==> src/rtl/outport_uart_tx.sv <==
// outport_uart_tx: buffers bytes from the output strobe in a FIFO and sends each as an 8N1 frame on tx.
// Define OUTPORT_PARITY_EN to insert an even-parity bit between the data bits and the stop bit.
module outport_uart_tx #(
  parameter int CLKS_PER_BIT = 4,
  parameter int FIFO_DEPTH = 4
) (
  input  logic                          clk,
  input  logic                          reset,
  input  logic                          wr_en,
  input  logic [7:0]                    wr_data,
  output logic                          full,
  output logic                          empty,
  output logic [$clog2(FIFO_DEPTH):0]   count,
  output logic                          overflow,
  output logic                          tx,
  output logic                          tx_busy
);
  localparam int AW = $clog2(FIFO_DEPTH);
  localparam int CNTW = AW + 1;
  localparam int CW = $clog2(CLKS_PER_BIT);
  typedef enum logic [2:0] {IDLE, START, DATA, PARITY, STOP} state_t;
`ifdef OUTPORT_PARITY_EN
  localparam state_t AFTER_DATA = PARITY;
`else
  localparam state_t AFTER_DATA = STOP;
`endif
  state_t state, state_n;
  logic [7:0] mem [FIFO_DEPTH];
  logic [AW-1:0] head, tail;
  logic [7:0] data, data_n;
  logic [CW-1:0] cnt, cnt_n;
  logic [2:0] bit_idx, bit_n;
  logic last, pop, wr_ok, tx_d;

  assign full = count == CNTW'(FIFO_DEPTH);
  assign empty = count == '0;
  assign tx_busy = state != IDLE;
  assign wr_ok = wr_en && !full;
  assign last = cnt == CW'(CLKS_PER_BIT - 1);
  assign pop = !empty && (state == IDLE || (state == STOP && last));

  always_ff @(posedge clk)
    if (wr_ok) mem[tail] <= wr_data;

  always_ff @(posedge clk) begin
    if (!reset) begin
      head <= '0;
      tail <= '0;
      count <= '0;
      overflow <= 1'b0;
    end else begin
      if (wr_ok) tail <= tail + 1'b1;
      if (pop) head <= head + 1'b1;
      count <= count + CNTW'(wr_ok) - CNTW'(pop);
      if (wr_en && full) overflow <= 1'b1;
    end
  end

  always_ff @(posedge clk) begin
    if (!reset) begin
      state <= IDLE;
      cnt <= '0;
      bit_idx <= '0;
      data <= '0;
      tx <= 1'b1;
    end else begin
      state <= state_n;
      cnt <= cnt_n;
      bit_idx <= bit_n;
      data <= data_n;
      tx <= tx_d;
    end
  end

  always_comb begin
    state_n = state;
    case (state)
      IDLE:    state_n = empty ? IDLE : START;
      START:   state_n = last ? DATA : START;
      DATA:    state_n = (last && bit_idx == 3'd7) ? AFTER_DATA : DATA;
      PARITY:  state_n = last ? STOP : PARITY;
      STOP:    state_n = !last ? STOP : empty ? IDLE : START;
      default: state_n = IDLE;
    endcase
    cnt_n = (state == IDLE || last) ? '0 : cnt + 1'b1;
    bit_n = (state == DATA) ? bit_idx + 3'(last) : '0;
    data_n = pop ? mem[head] : data;
  end

  // tx is computed from the next state so the line changes on the same edge as the FSM
  always_comb begin
    tx_d = state_n == START  ? 1'b0 :
           state_n == DATA   ? data_n[bit_n] :
           state_n == PARITY ? ^data_n : 1'b1;
  end
endmodule

==> config.mk <==
export PLATFORM = ihp-sg13g2
export DESIGN_NAME = outport_uart_tx
export DESIGN_NICKNAME = d
export VERILOG_FILES = /design/src/rtl/outport_uart_tx.sv
export SDC_FILE = /design/constraint.sdc
export NUM_CORES = 1
export LEC_CHECK = 0
export BUFFER_PORTS_ARGS = -buffer_cell sg13g2_buf_2
export CORE_MARGIN = 24
export CORE_UTILIZATION = 46
export CTS_CLUSTER_DIAMETER = 80
export CTS_CLUSTER_SIZE = 4
export DETAILED_ROUTE_END_ITERATION = 6
export PLACE_DENSITY = 0.66
export SLEW_MARGIN = 20
export SYNTH_ARGS = -nofsm -noshare
export SYNTH_HDL_FRONTEND = slang
export SYNTH_SLANG_ARGS = --single-unit
==> constraint.sdc <==
create_clock -name clk -period 4 [get_ports clk]
set_input_delay 0 -clock clk [delete_from_list [all_inputs] [get_ports clk]]
set_output_delay 0 -clock clk [all_outputs]
set_load 0.03 [all_outputs]
# --- Word-level counts from Yosys, hierarchy flattened ---
# Memory sizes are Yosys's and may differ from the RTL's. A register that Yosys moved wholly into a read port is not among the register bits.
# Cells that the tools add are included.
op_classes:
  eq_ne: 10
  n_addsub: 6
  n_mux: 17
  reduce_logical: 14
  n_lt_le_gt_ge: 1
  bitwise: 1
op_table:
  columns: ["cell", "n"]
  rows:
  - ["$pmux W3 S5", 1]
  - ["$eq A3 B2 Y1 const B", 4]
  - ["$mux W3", 4]
  - ["$eq A3 B3 Y1 const B", 3]
  - ["$mux W8", 1]
  - ["$reduce_xor A8 Y1", 1]
  - ["$mux W1", 7]
  - ["$add A2 B1 Y2 const B", 3]
  - ["$add A3 B1 Y3", 2]
  - ["$eq A3 B1 Y1 const B", 2]
  - ["$logic_not A3 Y1", 2]
  - ["$mux W2", 3]
  - ["$logic_and A1 B1 Y1", 5]
  - ["$lt A3 B4 Y1 const B", 1]
  - ["$bmux W1 S3", 1]
  - ["$reduce_bool A3 Y1", 1]
  - ["$sub A3 B1 Y3", 1]
  - ["$eq A2 B2 Y1 const B", 1]
  - ["$logic_not A1 Y1", 2]
  - ["$logic_or A1 B1 Y1", 2]
  - ["$reduce_or A2 Y1", 1]
  - ["$not A1 Y1", 1]
totals:
  regBits: 25
  input_bits: 11
  output_inout_bits: 8
  mem_count: 1
  ramBits: 32
memory_table:
  columns: ["name", "words", "word_bits", "rd", "rd_clocked_by_memory_dff", "wr", "line", "rtl"]
  rows:
  - ["mem", 4, 8, 1, 1, 1, "28", "logic [7:0] mem [FIFO_DEPTH];"]

# --- Longest topological paths before layout ---
# Gate-level depths: netlist of run 1.
logic_depth:
  depth_word: 9
  mapped_depth: 10
  depth_no_buf: 7

# --- Worst setup path before layout of run 1 ---
# No wires, ideal clock.
synth_timing:
  kind: "register -> register"
  startpoint: "reg count[0]"
  endpoint: "reg tx"
  arrival_ns: 1.445
  required_time_ns: 3.877
  path_buffers: 1
  stages_incl_launch_ff: 9
  setup_time_ns: 0.123
  path_slack_ns: 2.432
  synth_period_minus_slack_ns: 1.568
  cell_sequence: "dfrbpq_1 -> nor2_2 -> a221oi_1 -> buf_8 -> mux2_2 -> mux4_1 -> or3_1 -> a21oi_1 -> o21ai_1"
synth_via:
  elab_chain_len: 8
  elab_cells_between_ends: 16
synth_rtl:
  columns: ["element", "line", "rtl"]
  rows:
  - ["from (decl)", "13", "output logic [$clog2(FIFO_DEPTH):0] count,"]
  - ["from (signal assigned)", "54", "count <= count + CNTW'(wr_ok) - CNTW'(pop);"]
  - ["$logic_not A3 Y1 (*)", "36", "assign empty = count == '0;"]
  - ["$mux W1 or $logic_not A1 Y1 (tied branches)", "78, 82, 40", null]
  - ["$mux W3 or $logic_and A1 B1 Y1 (tied branches)", "82, 40", null]
  - ["$pmux W3 S5 or $mux W8 (tied branches)", "77, 87", null]
  - ["$eq A3 B2 Y1, or another cell as far along", "94", "state_n == PARITY ? ^data_n : 1'b1;"]
  - ["$mux W1, on equally long branches", "94, 93", null]
  - ["$mux W1", "93", "state_n == DATA ? data_n[bit_n] :"]
  - ["$mux W1 (*)", "92", "tx_d = state_n == START ? 1'b0 :"]
  - ["to (signal assigned)", "71", "tx <= tx_d;"]
  - ["to (decl)", "15", "output logic tx,"]
# Mark *: on every way between the ends. The rest lies on a longest branch, timed or not. The select of a mux whose other input is x is not followed.
# A chain may end at the register's enable or synchronous reset.

# --- Worst setup path after layout of run 1 ---
# Same ends and word-level chain as after synthesis.

==> run summary, run 1 <==
STA
---------------------------------------------------------------------------------
Final setup margin .................................................     2.147 ns
Final critical-path required period ................................     1.853 ns
Maximum achievable frequency .......................................    539.7 MHz
Transition time at the pin with the least slew margin ..............    0.5800 ns
Final Hold Fails ...................................................            0
Final worst path period share ......................................       0.4633
Remaining max-slew budget at the tightest pin ......................       0.7687
Number of max-fanout violations in the final report ................            1
Post-Route Skew ....................................................  0.003814 ns
Final setup violation count ........................................            0
Max-slew violation count ...........................................            0
Accumulated negative setup slack ...................................         0 ns
Unrepaired setup endpoints after global routing ....................           no

ROUTE
---------------------------------------------------------------------------------
Total number of vias ...............................................         1856
DRC viols ..........................................................            0
DR iter-0 viols ....................................................           71
Drt total wl .......................................................      7662 um
Wire length per cell after detailed routing ........................     22.08 um
Detailed-routing iteration count for the pre-antenna-repair pass ...            4
Post-DR vias/cell ..................................................        5.349
Post-route antenna net violation count .............................            0

CLOCK NETWORK
---------------------------------------------------------------------------------
Setup bufs post-CTS ................................................            0
Clock latency of the later-clocked register in the worst-skew pair .      0.33 ns
Number of buffers created by CTS ...................................           17
Number of levels the H-tree was split into .........................            4
Clock tree from TritonCTS ..........................................        built
Worst-case clock buffer depth ......................................            2
Cell at the root of the clock tree ................................. sg13g2_buf_4
CTS sink count .....................................................           59
Clock Pin Slew Worst Setup and Hold Paths ..........................      0.03 ns

FLOORPLAN
---------------------------------------------------------------------------------
Tapcell Cnt ........................................................            0
Initial cell density of the core ...................................       0.4868
Top-level port count ...............................................           19
DIE AREA ...........................................................   24260 um^2
Vertical die dimension .............................................     155.8 um
Chip Width .........................................................     155.8 um
Floorplan Core Area ................................................   10970 um^2
Num rows ...........................................................           27

HOLD PATH
---------------------------------------------------------------------------------
Kind of path behind the tightest hold check ........................ primary input to flip-flop

SYNTH
---------------------------------------------------------------------------------
Synthesized flop and latch total ...................................           59
Mean cell area of the mapped netlist ...............................   21.98 um^2
Ys Warns ...........................................................            1
Number of library cell types mapped by synthesis ...................           30
Most frequently used flop master after synthesis ................... sg13g2_dfrbpq_1
Seq/Total Area, Yosys ..............................................       0.5411
Mapped Cells .......................................................          243
Cell Area, Synth ...................................................    5342 um^2

GLOBAL ROUTING
---------------------------------------------------------------------------------
Wire length of the first global-routing pass .......................     12610 um
Largest net degree at the start of global routing ..................           17
Overall routing resource usage .....................................      0.04753
Via count of the first global-routing pass .........................         1996
Overall overflow remaining after global route ......................            0
Initial antenna violation count ....................................            0

LAYOUT
---------------------------------------------------------------------------------
Final instance area ................................................    6407 um^2
Multi-input combinational cell area ................................    2223 um^2
Area delta synth->final ............................................       19.94%
Footprint of the flip-flops and latches ............................    2890 um^2
Final #Nets ........................................................          355
Number of diodes ...................................................            0
Ratio of cells with drive above 1 in the final layout ..............       0.1383
Number of filler instances in the final layout .....................          558

SETUP PATH
---------------------------------------------------------------------------------
Type of element capturing the critical path ........................    flip-flop
Worst EP required ..................................................      4.21 ns
CP Launch Type .....................................................    flip-flop
Worst Path Arrival .................................................      2.06 ns
Critical path peak fanout ..........................................            8
Critical path class ................................................ flip-flop to flip-flop

PLACED DESIGN
---------------------------------------------------------------------------------
Final weighted congestion in routability-driven placement ..........       0.4772
I/O Buffers ........................................................           18
Placed Instance Area ...............................................    5824 um^2
DPL Wire Length ....................................................      5621 um
Worst setup timing slack at the placement stage ....................     2.123 ns

STATUS
---------------------------------------------------------------------------------
Outcome ............................................................ finished with violations
Failing checks ..................................................... max-fanout violations

PWR
---------------------------------------------------------------------------------
Pwr dens ........................................................... 329.9 nW/um^2
P_leak .............................................................     326.8 nW
Worst supply voltage drop on vdd ...................................     2.327 mV

FLOW RUN
---------------------------------------------------------------------------------
Count of maximum capacitance violations ............................            0

==> layer usage <==
| layer | GRT usage | wire (um) | vias to the layer above |
|---|---|---|---|
| Metal2 | 0.1195 | 4282 | 800 |
| Metal4 | 0 | 50 | 0 |
| Metal1 | - | - | 1040 |
| Metal3 | 0.07549 | 3330 | 16 |
| Metal5 | 0 | 0 | - |
==> metrics by stage <==
| step | utilization | power (W) | cells | hold slack (ns) |
|---|---|---|---|---|
| after floorplan | - | 0.001563 | 301 | 0.08654 |
| after global placement | 0.5308 | 0.001641 | 315 | 0.2155 |
| after detailed placement | 0.5308 | 0.001650 | 315 | 0.2173 |
| after CTS | 0.5838 | 0.002133 | 347 | 0.2419 |
| after global routing | 0.5838 | 0.002220 | 347 | 0.2353 |
| final | 0.5838 | 0.002114 | 347 | 0.2535 |
==> cell usage after synthesis, drive strengths merged (6+ instances only) <==
| cell | count | share of area |
|---|---|---|
| xor2 | 6 | 0.016 |
| nor3 | 7 | 0.013 |
| nand2 | 14 | 0.020 |
| mux2 | 44 | 0.15 |
| buf | 10 | 0.027 |
| mux4 | 9 | 0.064 |
| dfrbpq | 59 | 0.54 |
| nor2 | 22 | 0.031 |
| xnor2 | 15 | 0.041 |
| a21oi | 7 | 0.012 |
| o21ai | 7 | 0.012 |
| and2 | 6 | 0.010 |
| inv | 14 | 0.014 |
==> layout make-up <==
| type | instances | area share |
|---|---|---|
| inverter | 14 | 0.01189 |
| timing repair buffer | 34 | 0.05777 |
| tie | 59 | 0.06684 |
| multi-input combinational | 159 | 0.3469 |
| clock buffer | 17 | 0.06117 |
| sequential | 59 | 0.4511 |
| clock inverter | 5 | 0.004248 |
==> flip-flops by register name, summed over array words and instances (netlist names), named ones only <==
name      cells
tx            1
bit_idx       3
mem          32
overflow      1
tail          2
cnt           2
head          2
data          8
count         3
state         3
==> cell families after synthesis <==
kind of cell	Yosys count	synth area share
buffers and inverters	24	0.04144
other	1	0.001359
muxes	53	0.2171
DFF	59	0.5411
AOI/OAI and AO/OA	18	0.03396
and+or+nand+nor	67	0.1080
xor gates and xnor gates	21	0.05707
==> path summary, 6_finish.rpt <==
check	startpoint	endpoint	slack [ns]	depth (start not counted)
worst max register to register	count[0]$_SDFF_PN0_	tx$_SDFF_PN1_	2.15	8
worst max-delay path	count[0]$_SDFF_PN0_	tx$_SDFF_PN1_	2.15	8
worst min-delay path	wr_data[0]	mem[3][0]$_DFFE_PP_	0.25	3
worst min register to register	overflow$_SDFFE_PN0P_	overflow$_SDFFE_PN0P_	0.28	2
==> cell usage in the layout (no fill, tap or decap), types with 3 or more instances in the layout <==
cell,count
sg13g2_or2_1,4
sg13g2_dlygate4sd3_1,10
sg13g2_xor2_1,6
sg13g2_buf_1,6
sg13g2_buf_8,16
sg13g2_nor3_1,6
sg13g2_a21oi_1,7
sg13g2_mux2_1,34
sg13g2_mux4_1,9
sg13g2_nor2_1,21
sg13g2_dfrbpq_1,59
sg13g2_nand2_1,13
sg13g2_inv_1,19
sg13g2_buf_2,18
sg13g2_o21ai_1,7
sg13g2_nand2b_1,3
sg13g2_a221oi_1,3
sg13g2_and2_1,6
sg13g2_xnor2_1,15
sg13g2_tiehi,59
sg13g2_mux2_2,10
sg13g2_nand3_1,4
==> critical path: stages, from the launching register on <==
cell             delay, ns
sg13g2_dfrbpq_1       0.27
sg13g2_nor2_2         0.07
sg13g2_a221oi_1       0.42
sg13g2_buf_1          0.29
sg13g2_mux2_2         0.24
sg13g2_mux4_1         0.19
sg13g2_or3_1          0.13
sg13g2_a21oi_1        0.07
sg13g2_o21ai_1        0.05
==> power breakdown <==
| part | total (W) | internal [W] | switching, W |
|---|---|---|---|
| Clock | 0.000472 | 0.000304 | 0.000168 |
| Sequential | 0.00110 | 0.00102 | 0.0000805 |
| Combinational | 0.000538 | 0.000312 | 0.000226 |
| Total | 0.00211 | 0.00164 | 0.000474 |
==> repair_timing <==
action | 4_1_cts | 5_1_grt
gates resized for setup | 0 | 0
hold buffers | 10 | 0
endpoints found under the hold margin | 40 | 0
setup endpoints to repair | 0 | 0
(Power assumes the default switching activity.)
==> run 2: changes to the inputs <==
--- a/config.mk
+++ b/config.mk
@@ -5,6 +5,7 @@
 export SDC_FILE = /design/constraint.sdc
 export NUM_CORES = 1
 export LEC_CHECK = 0
+export ABC_AREA = 1
 export BUFFER_PORTS_ARGS = -buffer_cell sg13g2_buf_2
 export CORE_MARGIN = 24
 export CORE_UTILIZATION = 46
==> constraint.sdc (replaced) <==
create_clock -name clk -period 1.8 [get_ports clk]
set_input_delay 0 -clock clk [delete_from_list [all_inputs] [get_ports clk]]
set_output_delay 0 -clock clk [all_outputs]
set_load 0.03 [all_outputs]
==> run summary, run 2 <==
CLOCK NETWORK
---------------------------------------------------------------------------------
Clock latency of the later-clocked register in the worst-skew pair .      0.33 ns   about the same
Setup bufs post-CTS ................................................            0   unchanged
Cell at the root of the clock tree ................................. sg13g2_buf_4
CTS sink count .....................................................           59   unchanged
Number of buffers created by CTS ...................................           17   unchanged
Clock tree from TritonCTS ..........................................        built
Clock Pin Slew Worst Setup and Hold Paths ..........................      0.03 ns   about the same
Worst-case clock buffer depth ......................................            2   unchanged
Number of levels the H-tree was split into .........................            4   unchanged

SYNTH
---------------------------------------------------------------------------------
Library cell occupying the most area in the post-synthesis netlist . sg13g2_dfrbpq_1
Ys Warns ...........................................................            1   unchanged
Most frequently used flop master after synthesis ................... sg13g2_dfrbpq_1
Cell Area, Synth ...................................................    5692 um^2   +6.6%
Portion of synthesized cell area occupied by the leading cell type .       0.5078   -0.03329
Synthesized flop and latch total ...................................           59   unchanged
Most numerous cell types in the synthesized netlist ................ sg13g2_nand2_1, sg13g2_dfrbpq_1, sg13g2_o21ai_1
Largest cells by area after synthesis .............................. sg13g2_dfrbpq_1, sg13g2_nand2_1, sg13g2_o21ai_1
Most common cell in the netlist .................................... sg13g2_nand2_1
Mapped Cells .......................................................          397   +63%
Mean cell area of the mapped netlist ...............................   14.34 um^2   -35%
Number of library cell types mapped by synthesis ...................           23   -23%
Seq/Total Area, Yosys ..............................................       0.5078   -0.03329

GLOBAL ROUTING
---------------------------------------------------------------------------------
Via count of the first global-routing pass .........................         2727   +37%
Overall overflow remaining after global route ......................            0   unchanged
Initial antenna violation count ....................................            0   unchanged
Largest net degree at the start of global routing ..................           17   unchanged
Overall routing resource usage .....................................      0.05209   +0.004565
Wire length of the first global-routing pass .......................     15190 um   +20%

PWR
---------------------------------------------------------------------------------
Overall power consumption ..........................................   0.005609 W   +170%
Part of the power in the clock network .............................        0.188   -0.035
Net Switching ......................................................   0.001681 W   +250%
P_leak .............................................................     338.0 nW   +3.4%
Worst supply voltage drop on vdd ...................................     13.72 mV   +490%
Pwr dens ........................................................... 820.7 nW/um^2   +150%
Switching portion of total power ...................................       0.2996   +0.07524
Sequential power share .............................................        0.465   -0.057
Share of total power in combinational logic ........................        0.347   +0.093
Internal power .....................................................   0.003928 W   +140%

SETUP PATH
---------------------------------------------------------------------------------
Critical path peak fanout ..........................................            8   unchanged
Most frequent cell on the critical path ............................ sg13g2_nand2_1
Crit-path max cell delay ...........................................      0.22 ns   -0.20 ns
Critical-path cell list ............................................ nand2_2, nand2_2, nand3_1, buf_2, nand2b_1, nand2_2, xnor2_1, nand2_1, nand2_1, nand2_1, nand3_1, nand2_1, nand2_1, nand2_1
CP max-delay cell .................................................. sg13g2_nand3_1
Worst EP required ..................................................      2.01 ns   -2.20 ns
Worst Path Arrival .................................................      1.72 ns   -0.34 ns
CP Launch Type .....................................................    flip-flop
Type of element capturing the critical path ........................    flip-flop
Critical path class ................................................ flip-flop to flip-flop

STA
---------------------------------------------------------------------------------
Number of max-fanout violations in the final report ................            1   unchanged
Final setup violation count ........................................            0   unchanged
Maximum achievable frequency .......................................    663.2 MHz   +23%
Transition time at the pin with the least slew margin ..............    0.2920 ns   -0.2880 ns
Final critical-path required period ................................     1.508 ns   -0.3453 ns
Final setup margin .................................................    0.2922 ns   -1.855 ns
Smallest hold slack ................................................    0.2167 ns   -0.03683 ns
Final worst path period share ......................................       0.8377   +0.3744
Final Hold Fails ...................................................            0   unchanged
Max-slew violation count ...........................................            0   unchanged
Post-Route Skew ....................................................  0.003415 ns   -0.0003996 ns
Unrepaired setup endpoints after global routing ....................           no
Accumulated negative setup slack ...................................         0 ns   unchanged
Remaining max-slew budget at the tightest pin ......................       0.8836   +0.1149

LAYOUT
---------------------------------------------------------------------------------
Most common library cell in the layout ignoring fill and taps ...... sg13g2_nand2_1
Final instance area ................................................    6835 um^2   +6.7%
Most used cells in the layout excluding fill and tap cells ......... sg13g2_nand2_1, sg13g2_dfrbpq_1, sg13g2_tiehi
Area delta synth->final ............................................       20.08%
Final #Nets ........................................................          517   +46%
Register with the highest flop count ...............................          mem
Number of filler instances in the final layout .....................          650   +16%
Largest registers ranked by flip-flop count ........................ mem: 32 flops, data: 8 flops
Number of flip-flops in the largest register .......................           32   unchanged
Ratio of cells with drive above 1 in the final layout ..............       0.1179   -0.02045
Number of diodes ...................................................            0   unchanged

FLOORPLAN
---------------------------------------------------------------------------------
Floorplan Core Area ................................................   11740 um^2   +6.9%
Tapcell Cnt ........................................................            0   unchanged
Initial cell density of the core ...................................       0.4850   -0.001769
Num rows ...........................................................           28   +3.7%
Vertical die dimension .............................................     159.2 um   +2.2%
Top-level port count ...............................................           19   unchanged
Chip Width .........................................................     159.2 um   +2.2%
DIE AREA ...........................................................   25360 um^2   +4.5%

ROUTE
---------------------------------------------------------------------------------
Drt total wl .......................................................      8873 um   +16%
Post-route antenna net violation count .............................            0   unchanged
Detailed-routing iteration count for the pre-antenna-repair pass ...            4   unchanged
DR iter-0 viols ....................................................          111   +56%
Wire length per cell after detailed routing ........................     17.43 um   -21%
Post-DR vias/cell ..................................................        5.102   -4.6%
DRC viols ..........................................................            0   unchanged
Total number of vias ...............................................         2597   +40%

HOLD PATH
---------------------------------------------------------------------------------
Kind of path behind the tightest hold check ........................ primary input to flip-flop

PLACED DESIGN
---------------------------------------------------------------------------------
DPL Wire Length ....................................................      6999 um   +25%
Placed Instance Area ...............................................    6252 um^2   +7.4%
Final weighted congestion in routability-driven placement ..........       0.4633   -2.9%
Worst setup timing slack at the placement stage ....................    0.2968 ns   -1.826 ns
I/O Buffers ........................................................           18   unchanged

STATUS
---------------------------------------------------------------------------------
Outcome ............................................................ finished with violations
Failing checks ..................................................... max-fanout violations

FLOW RUN
---------------------------------------------------------------------------------
Count of maximum capacitance violations ............................            0   unchanged

## run 2: cell types whose count changed in the layout (fill, tap and decap cells not counted), sizes merged, moves of 9 or more
cell,previous run,this run
nand2,14,143
mux2,44,0
o21ai,7,34
nand3,4,30
inv,19,39
buf,41,54
mux4,9,0
nor2,22,31
nor2b,2,11
## run 2: kinds of logic after synthesis
group           synth area share
compound gates           0.06535
xor+xnor                 0.03060
buf+inv                  0.06248
flops                     0.5078
other cells             0.001275
simple gates              0.3325
## run 2: power groups by stage
stage          sequential (W)  combinational, W  clock, W
2_1_floorplan         0.00261           0.00160         0
3_3_place_gp          0.00262           0.00191         0
3_5_place_dp          0.00263           0.00194         0
4_1_cts               0.00261           0.00196   0.00108
5_1_grt               0.00265           0.00222   0.00115
6_report              0.00261           0.00195   0.00106
## run 2: worst max-delay path: cells and delay by family, from the launching register on
family,cells,cell delay [ns]
xor+xnor,1,0.13
buf+inv,1,0.19
flops,1,0.20
simple gates,12,0.86
## run 2: metal layers
layer | up-vias | track usage | wire length [um]
Metal3 | 39 | 0.08923 | 3970
Metal4 | 0 | 0 | 176
Metal5 | - | 0 | 0
Metal2 | 1102 | 0.1225 | 4726
Metal1 | 1456 | - | -
## run 2: path summary, 6_finish.rpt
kind / slack [ns] / depth (start not counted) / from / endpoint
worst max-delay path: 0.29 / 14 / cnt[0]$_SDFF_PP0_ / tx$_SDFF_PN1_
worst min-delay path: 0.22 / 4 / reset / count[2]$_SDFF_PN0_
worst max register to register: 0.29 / 14 / cnt[0]$_SDFF_PP0_ / tx$_SDFF_PN1_
worst min register to register: 0.28 / 2 / overflow$_SDFFE_PN0P_ / overflow$_SDFFE_PN0P_
## run 2: through the flow
step                      instances  utilization
after global routing            509       0.5824
after CTS                       509       0.5824
after detailed placement        477       0.5328
final                           509       0.5824
after global placement          477       0.5328
after floorplan                 455            -
## run 2: layout make-up
type,instances,area (um^2),area share
multi-input cells,288,2439,0.3568
clock buffers,17,391.9,0.05734
clock inverters,5,27.22,0.003982
repair buffers,47,469.9,0.06876
inverters,34,188.7,0.02761
tie cells,59,428.2,0.06265
flip-flops and latches,59,2890,0.4229
## run 2: what timing repair did
action | in CTS | in global routing
hold buffers | 10 | 0
endpoints found under the hold margin | 40 | 0
resized for setup | 0 | 0
endpoints found under the setup margin | 0 | 0
